[src/rtl/cpu_types_pkg.sv]
// Shared types for the dcache/RAM bus: word, RAM handshake state and bus controller state.
package cpu_types_pkg;

    typedef logic [31:0] word_t;

    typedef enum logic [1:0] {
        FREE,
        BUSY,
        ACCESS,
        ERROR
    } ramstate_t;

    typedef enum logic [2:0] {
        IDLE,
        WB,
        SNOOP,
        C2C,
        RAMRD
    } bus_state_t;

endpackage

[src/rtl/bus_arb.sv]
// Two-cache request arbiter. Macro BUS_CTRL_RR_EN: round-robin on ties (owns ptr),
// otherwise fixed priority with cache 0 winning ties.
module bus_arb (
    input  logic       clk_i,
    input  logic       rst_i,
    input  logic [1:0] req_i,
    input  logic       done_i,
    input  logic       done_id_i,
    output logic       gnt_o,
    output logic       valid_o
);

    assign valid_o = |req_i;

`ifdef BUS_CTRL_RR_EN
    logic ptr_q, ptr_d;

    always_comb begin
        ptr_d = ptr_q;
        if (done_i) ptr_d = ~done_id_i;
    end

    always_ff @(posedge clk_i or posedge rst_i) begin
        if (rst_i) ptr_q <= 1'b0;
        else       ptr_q <= ptr_d;
    end

    always_comb begin
        gnt_o = ~req_i[0];
        if (req_i == 2'b11) gnt_o = ptr_q;
    end
`else
    logic unused_arb;
    assign unused_arb = ^{clk_i, rst_i, done_i, done_id_i};

    assign gnt_o = ~req_i[0];
`endif

endmodule

[src/rtl/bus_ctrl.sv]
// Memory-side responder for two dcaches: arbitration, snoop, RAM or cache-to-cache block service.
// Tie-break policy selected by macro BUS_CTRL_RR_EN (see bus_arb).
module bus_ctrl
    import cpu_types_pkg::*;
(
    input  logic             CLK,
    input  logic             RST,
    input  logic [1:0]       dREN,
    input  logic [1:0]       dWEN,
    input  word_t [1:0]      daddr,
    input  word_t [1:0]      dstore,
    input  logic [1:0]       ccwrite,
    input  logic [1:0]       cctrans,
    output logic [1:0]       dwait,
    output word_t [1:0]      dload,
    output logic [1:0]       ccwait,
    output logic [1:0]       ccinv,
    output word_t [1:0]      ccsnoopaddr,
    output logic             ramREN,
    output logic             ramWEN,
    output word_t            ramaddr,
    output word_t            ramstore,
    input  word_t            ramload,
    input  ramstate_t        ramstate
);

    bus_state_t state_q, state_d;
    logic       g_q, g_d;
    logic       wc_q, wc_d;
    logic       inv_q, inv_d;
    logic       o;
    logic       xfer;
    logic       done;
    logic       arb_gnt, arb_valid;

    assign o = ~g_q;

    bus_arb u_arb (
        .clk_i     (CLK),
        .rst_i     (RST),
        .req_i     (dREN | dWEN),
        .done_i    (done),
        .done_id_i (g_q),
        .gnt_o     (arb_gnt),
        .valid_o   (arb_valid)
    );

    always_ff @(posedge CLK or posedge RST) begin
        if (RST) begin
            state_q <= IDLE;
            g_q     <= 1'b0;
            wc_q    <= 1'b0;
            inv_q   <= 1'b0;
        end else begin
            state_q <= state_d;
            g_q     <= g_d;
            wc_q    <= wc_d;
            inv_q   <= inv_d;
        end
    end

    always_comb begin
        state_d     = state_q;
        g_d         = g_q;
        wc_d        = wc_q;
        inv_d       = inv_q;
        xfer        = 1'b0;
        done        = 1'b0;
        dwait       = 2'b11;
        dload       = '0;
        ccwait      = '0;
        ccinv       = '0;
        ccsnoopaddr = '0;
        ramREN      = 1'b0;
        ramWEN      = 1'b0;
        ramaddr     = '0;
        ramstore    = '0;

        case (state_q)
            IDLE: begin
                wc_d = 1'b0;
                if (arb_valid) begin
                    g_d     = arb_gnt;
                    inv_d   = ccwrite[arb_gnt];
                    state_d = dWEN[arb_gnt] ? WB : SNOOP;
                end
            end
            WB: begin
                ramWEN   = 1'b1;
                ramaddr  = daddr[g_q];
                ramstore = dstore[g_q];
                xfer     = 1'b1;
            end
            SNOOP: begin
                ccwait[o]      = 1'b1;
                ccsnoopaddr[o] = daddr[g_q];
                ccinv[o]       = inv_q;
                if (cctrans[o]) state_d = ccwrite[o] ? C2C : RAMRD;
            end
            C2C: begin
                // Forwarded word is also written back so RAM stays coherent.
                ccwait[o]      = 1'b1;
                ccsnoopaddr[o] = daddr[g_q];
                ramWEN         = 1'b1;
                ramaddr        = daddr[g_q];
                ramstore       = dstore[o];
                dload[g_q]     = dstore[o];
                xfer           = 1'b1;
            end
            RAMRD: begin
                ramREN     = 1'b1;
                ramaddr    = daddr[g_q];
                dload[g_q] = ramload;
                xfer       = 1'b1;
            end
            default: state_d = IDLE;
        endcase

        if (xfer && ramstate == ACCESS) begin
            dwait[g_q] = 1'b0;
            wc_d       = ~wc_q;
            if (wc_q) begin
                state_d = IDLE;
                done    = 1'b1;
            end
        end
    end

endmodule

[config.mk]
export PLATFORM = ihp-sg13g2
export DESIGN_NAME = bus_ctrl
export DESIGN_NICKNAME = d
export VERILOG_FILES = /design/src/rtl/cpu_types_pkg.sv /design/src/rtl/bus_arb.sv /design/src/rtl/bus_ctrl.sv
export SDC_FILE = /design/constraint.sdc
export NUM_CORES = 1
export LEC_CHECK = 0
export ABC_AREA = 1
export BUFFER_PORTS_ARGS = -buffer_cell sg13g2_buf_2
export CAP_MARGIN = 20
export CORE_ASPECT_RATIO = 1.25
export CORE_MARGIN = 30
export CORE_UTILIZATION = 42
export DETAILED_ROUTE_END_ITERATION = 8
export PLACE_DENSITY = 0.89
export SYNTH_ARGS = -nofsm -noshare
export SYNTH_HDL_FRONTEND = slang
export SYNTH_SLANG_ARGS = --single-unit
[constraint.sdc]
create_clock -name CLK -period 1.5 [get_ports CLK]
set_input_delay 0.3 -clock CLK [delete_from_list [all_inputs] [get_ports CLK]]
set_output_delay 0.3 -clock CLK [all_outputs]
set_load 0.005 [all_outputs]
# Word-level counts from Yosys, hierarchy flattened
# Cells that the tools add are included.
# op_classes
n_lt_le_gt_ge	5
n_eq_ne	5
muxes	41
bitwise_logic	9
reduce_logical	10
# op_table
cell	count
two-way mux 32 bit	9
AND 64 bit	3
case mux 64 bit (2 select lines)	1
demux 32 bit (select 1 bit)	2
two-way mux 64 bit	1
case mux 32 bit (2 select lines)	1
two-way mux 1 bit	15
two-way mux 3 bit	5
case mux 3 bit (3 select lines)	1
two-way mux 2 bit	4
equality test 3 x 2 -> 1 bit, second input constant	2
< comparator 1 x 2 -> 1 bit, second input constant	3
OR reduction 2 bit	3
equality test 3 x 1 -> 1 bit, second input constant	1
equality test 3 bit, second input constant	1
logical AND 1 bit	3
logical NOT 3 bit	1
inverter 1 bit	3
OR reduction 3 bit	1
AND 2 bit	1
demux 1 bit (select 1 bit)	2
equality test 2 bit, second input constant	1
>= comparator 1 bit, second input constant	2
inverter 2 bit	1
3 further kinds	3
# totals
register_bits	6
inputBits	172
output_inout_bits	200
wordCells	74

# Logic depth before layout (Yosys ltp)
# depth
word_depth	9
ltp_mapped	9

# By module
# A second synthesis with hierarchy kept.
# unflattened
hier_cells	649
area_unflattened_um2	5786.1
# modules_own_cells
module	n_inst	cells_each	area_per_inst_um2	seq_area_each_um2
bus_ctrl	1	646	5757.1	293.9
bus_arb	1	3	29.0	0.0

# Worst setup path before layout
# Ideal clock, no wire load.
# synth_path
path_type	reg2out
from	register state_q[1]
to	output port dload[33] (netlist bit)
t_arrival_ps	745
required_ps	1200
setup_slack_ps	455
stages_incl_launch_ff	9
path_buffers	2
cell_sequence	dfrbpq_1 inv_2 nor2_2 inv_2 nor2_2 o21ai_1 buf_4 buf_4 nor2_1
# synth_rtl
item	line	text
from (decl)	bus_ctrl.sv:27	bus_state_t state_q, state_d;
from (signal assigned)	bus_ctrl.sv:55	state_q <= state_d;
to (decl)	bus_ctrl.sv:15	output word_t [1:0] dload,

==> flow_summary.ini <==
[layout]
diodes = 0
design_area_um2 = 9690
post-route-util_pct = 76.4
synthToLayoutAreaGrowth_pct = 76.0
fin_nets = 1260
finalNonFillerCells = 1086
drive_above_1_share_pct = 43.0

[clock_tree]
cts_buffers = 3
clk_pin_slew_ps = 30
root_buffer = buf_4
insertion_delay_ps = 160
cts_sinks = 6
cts_tree = done
clockBufferDepth = 2
htreeDepth = 1
hold_buffers = 0

[place]
place_inst = 1055
io_buffers = 371
pre_cts_slack_ps = -114
gp_congestion = 0.685
dpl.hpwl_mm = 27.4
post_dp_cell_area_um2 = 9010

[floorplanning]
ios = 372
die_area_um2 = 30500
core_area_um2 = 12700
die_h_um = 188
die_w_um = 162
start_util_pct = 43.4
num_rows = 33
tap_cells = 0

[power]
p_sw_mw = 3.10
power.total_mw = 5.97
powerDensity_nw_per_um2 = 616
p_sw_share_pct = 51.9
p_seq_share_pct = 6.0
intPower_mw = 2.87
power_frac_clock_pct = 1.8
ir_drop_mv = 12.8
p_leak_nw = 267
p_comb_share_pct = 92.1

[global_route]
grt_pass1_wl_mm = 40.9
metal2_usage_pct = 25.6
busiest_layer = Metal2
grt_pass1_vias = 5064
globalRouteTotalUtil_pct = 12.5
grt_use_metal3_pct = 24.3
grt_max_degree = 9
gr-usage-metal4_pct = 0.130
overflow = 0
grt_antenna_before_repair = 0

[drt]
routed_wl_mm = 31.2
ant_nets = 0
drc = 0
drt_iter0_markers = 388
viasPerCell = 5.22
wl_per_cell_um = 28.7
dr_wl_metal3_mm = 17.0
vias = 5672
drt_pass1_iterations = 4
metal4_length_mm = 1.27
wl_metal2_mm = 12.9

[synth]
synth-main-ff-cell = dfrbpq_1
yosysWarningCount = 1
yosysMostFrequentCell = nand2_1
yosysTopAreaCell = nand2_1
synth_nets = 813
yosysSeqAreaShare_pct = 5.34
synth_area_leaders = nand2_1 (28%), o21ai_1 (22%), nor2_1 (18%), buf_4 (6.6%), a21oi_1 (5.8%)
ys_top_cells_by_count = nand2_1 (211), o21ai_1 (134), nor2_1 (133), inv_1 (39), a21oi_1 (35)
syn_inst = 641
syn-cell-area_um2 = 5510
synth.top_cell.area_share_pct = 27.8
syn_area_per_cell_um2 = 8.59
ys_ff_latch = 6
synth_cell_types = 19

[sta]
fin_crit_sh_pct = 104
finClkSkew_ps = 3.13
rsz0062_at_grt = true
worst_slack_ps = -60.5
tightest_slew_ps = 230
slew_violations = 0
relSlewSlack_pct = 90.8
fin_hold_ws_ps = 331
max_freq_ghz = 0.641
tns_ps = -109
hold_violations = 0
drv_fanout = 0
layout_min_cycle_time_ps = 1560
setup_viol = 2

[flow_run]
timing.max_cap.violations = 0

[hold_path]
hold-path-cell-count = 2
min-delay-path-class = flip-flop to flip-flop

[setup_path]
crit_type = flip-flop to output port
r2r_slack_ps = 410
crit_path_end_kind = output port
arrival_ps = 1260
rr_worst_depth = 8
cp_max_fo = 7
r2r_start = g_q$_DFFE_PP0P_
required_ps = 1200
endpoint = dload[31]
cp-startpoint = g_q$_DFFE_PP0P_
worstSetupStartpointType = flip-flop
timing.rr.end = state_q[2]$_DFF_PP0_

[outcome]
status = finished with violations
violations = negative setup slack
-- logic make-up after synthesis --
family          count (synthesis)  synth area share, %
compound gates                169                 27.8
buf+inv                       101                 17.7
flops                           6                 5.34
simple gates                  365                 49.1
-- cell usage in the layout, fill, tap and decap left out, drive strengths merged --
master and instances:
inv 46, and2 2, dfrbpq 6, nor2b 5, nand3 3, nor3 2
a21oi 35, buf 500, o21ai 134, nand2 213, nor4 2, nor2 138
-- worst max-delay path, stage by stage, from the launching register on --
cell	delay [ps]
dfrbpq_2	190
buf_8	80
buf_16	70
buf_16	70
buf_16	70
buf_16	70
buf_1	70
o21ai_1	140
nand2_1	100
o21ai_1	80
nor2_1	70
buf_2	90
-- sequential cells by signal (all words and copies together), names as in the netlist --
| register | count |
|---|---|
| wc_q | 1 |
| state_q | 3 |
| g_q | 1 |
| inv_q | 1 |
-- layer usage --
metal,part of all wire (%),vias to the layer above
Metal5,0.035,-
Metal4,4.1,2
Metal2,41,2531
Metal3,54,237
Metal1,-,2902
-- timing repair --
action | in CTS | in global routing
pin swaps | 2 | 25
setup buffers | 3 | 26
endpoints found under the setup margin | 86 | 149
gates resized for setup | 14 | 75
-- worst min path at each step --
stage / startpoint / end / slack (ps)
floorplan: inv_q$_DFFE_PP0P_ / inv_q$_DFFE_PP0P_ / 290
detailed placement: inv_q$_DFFE_PP0P_ / inv_q$_DFFE_PP0P_ / 320
CTS: inv_q$_DFFE_PP0P_ / inv_q$_DFFE_PP0P_ / 330
finish: inv_q$_DFFE_PP0P_ / inv_q$_DFFE_PP0P_ / 330
global placement: wc_q$_DFFE_PP0P_ / wc_q$_DFFE_PP0P_ / 300
global route: inv_q$_DFFE_PP0P_ / inv_q$_DFFE_PP0P_ / 360
-- area by class of cell --
type / instances / area [um^2]
clock buffer: 3 / 43.5
fill: 661 / 3000
inverter: 46 / 274
multi-input combinational: 534 / 4290
sequential: 6 / 301
timing repair buffer: 497 / 4780
-- power groups by stage --
stage / Sequential (mW) / Combinational, mW / Clock (mW)
floorplan: 0.334 / 2.61 / 0
global placement: 0.361 / 4.74 / 0
detailed placement: 0.366 / 4.82 / 0
CTS: 0.361 / 4.93 / 0.111
global route: 0.363 / 6.02 / 0.120
finish: 0.360 / 5.50 / 0.110
(Power assumes the default switching activity.)
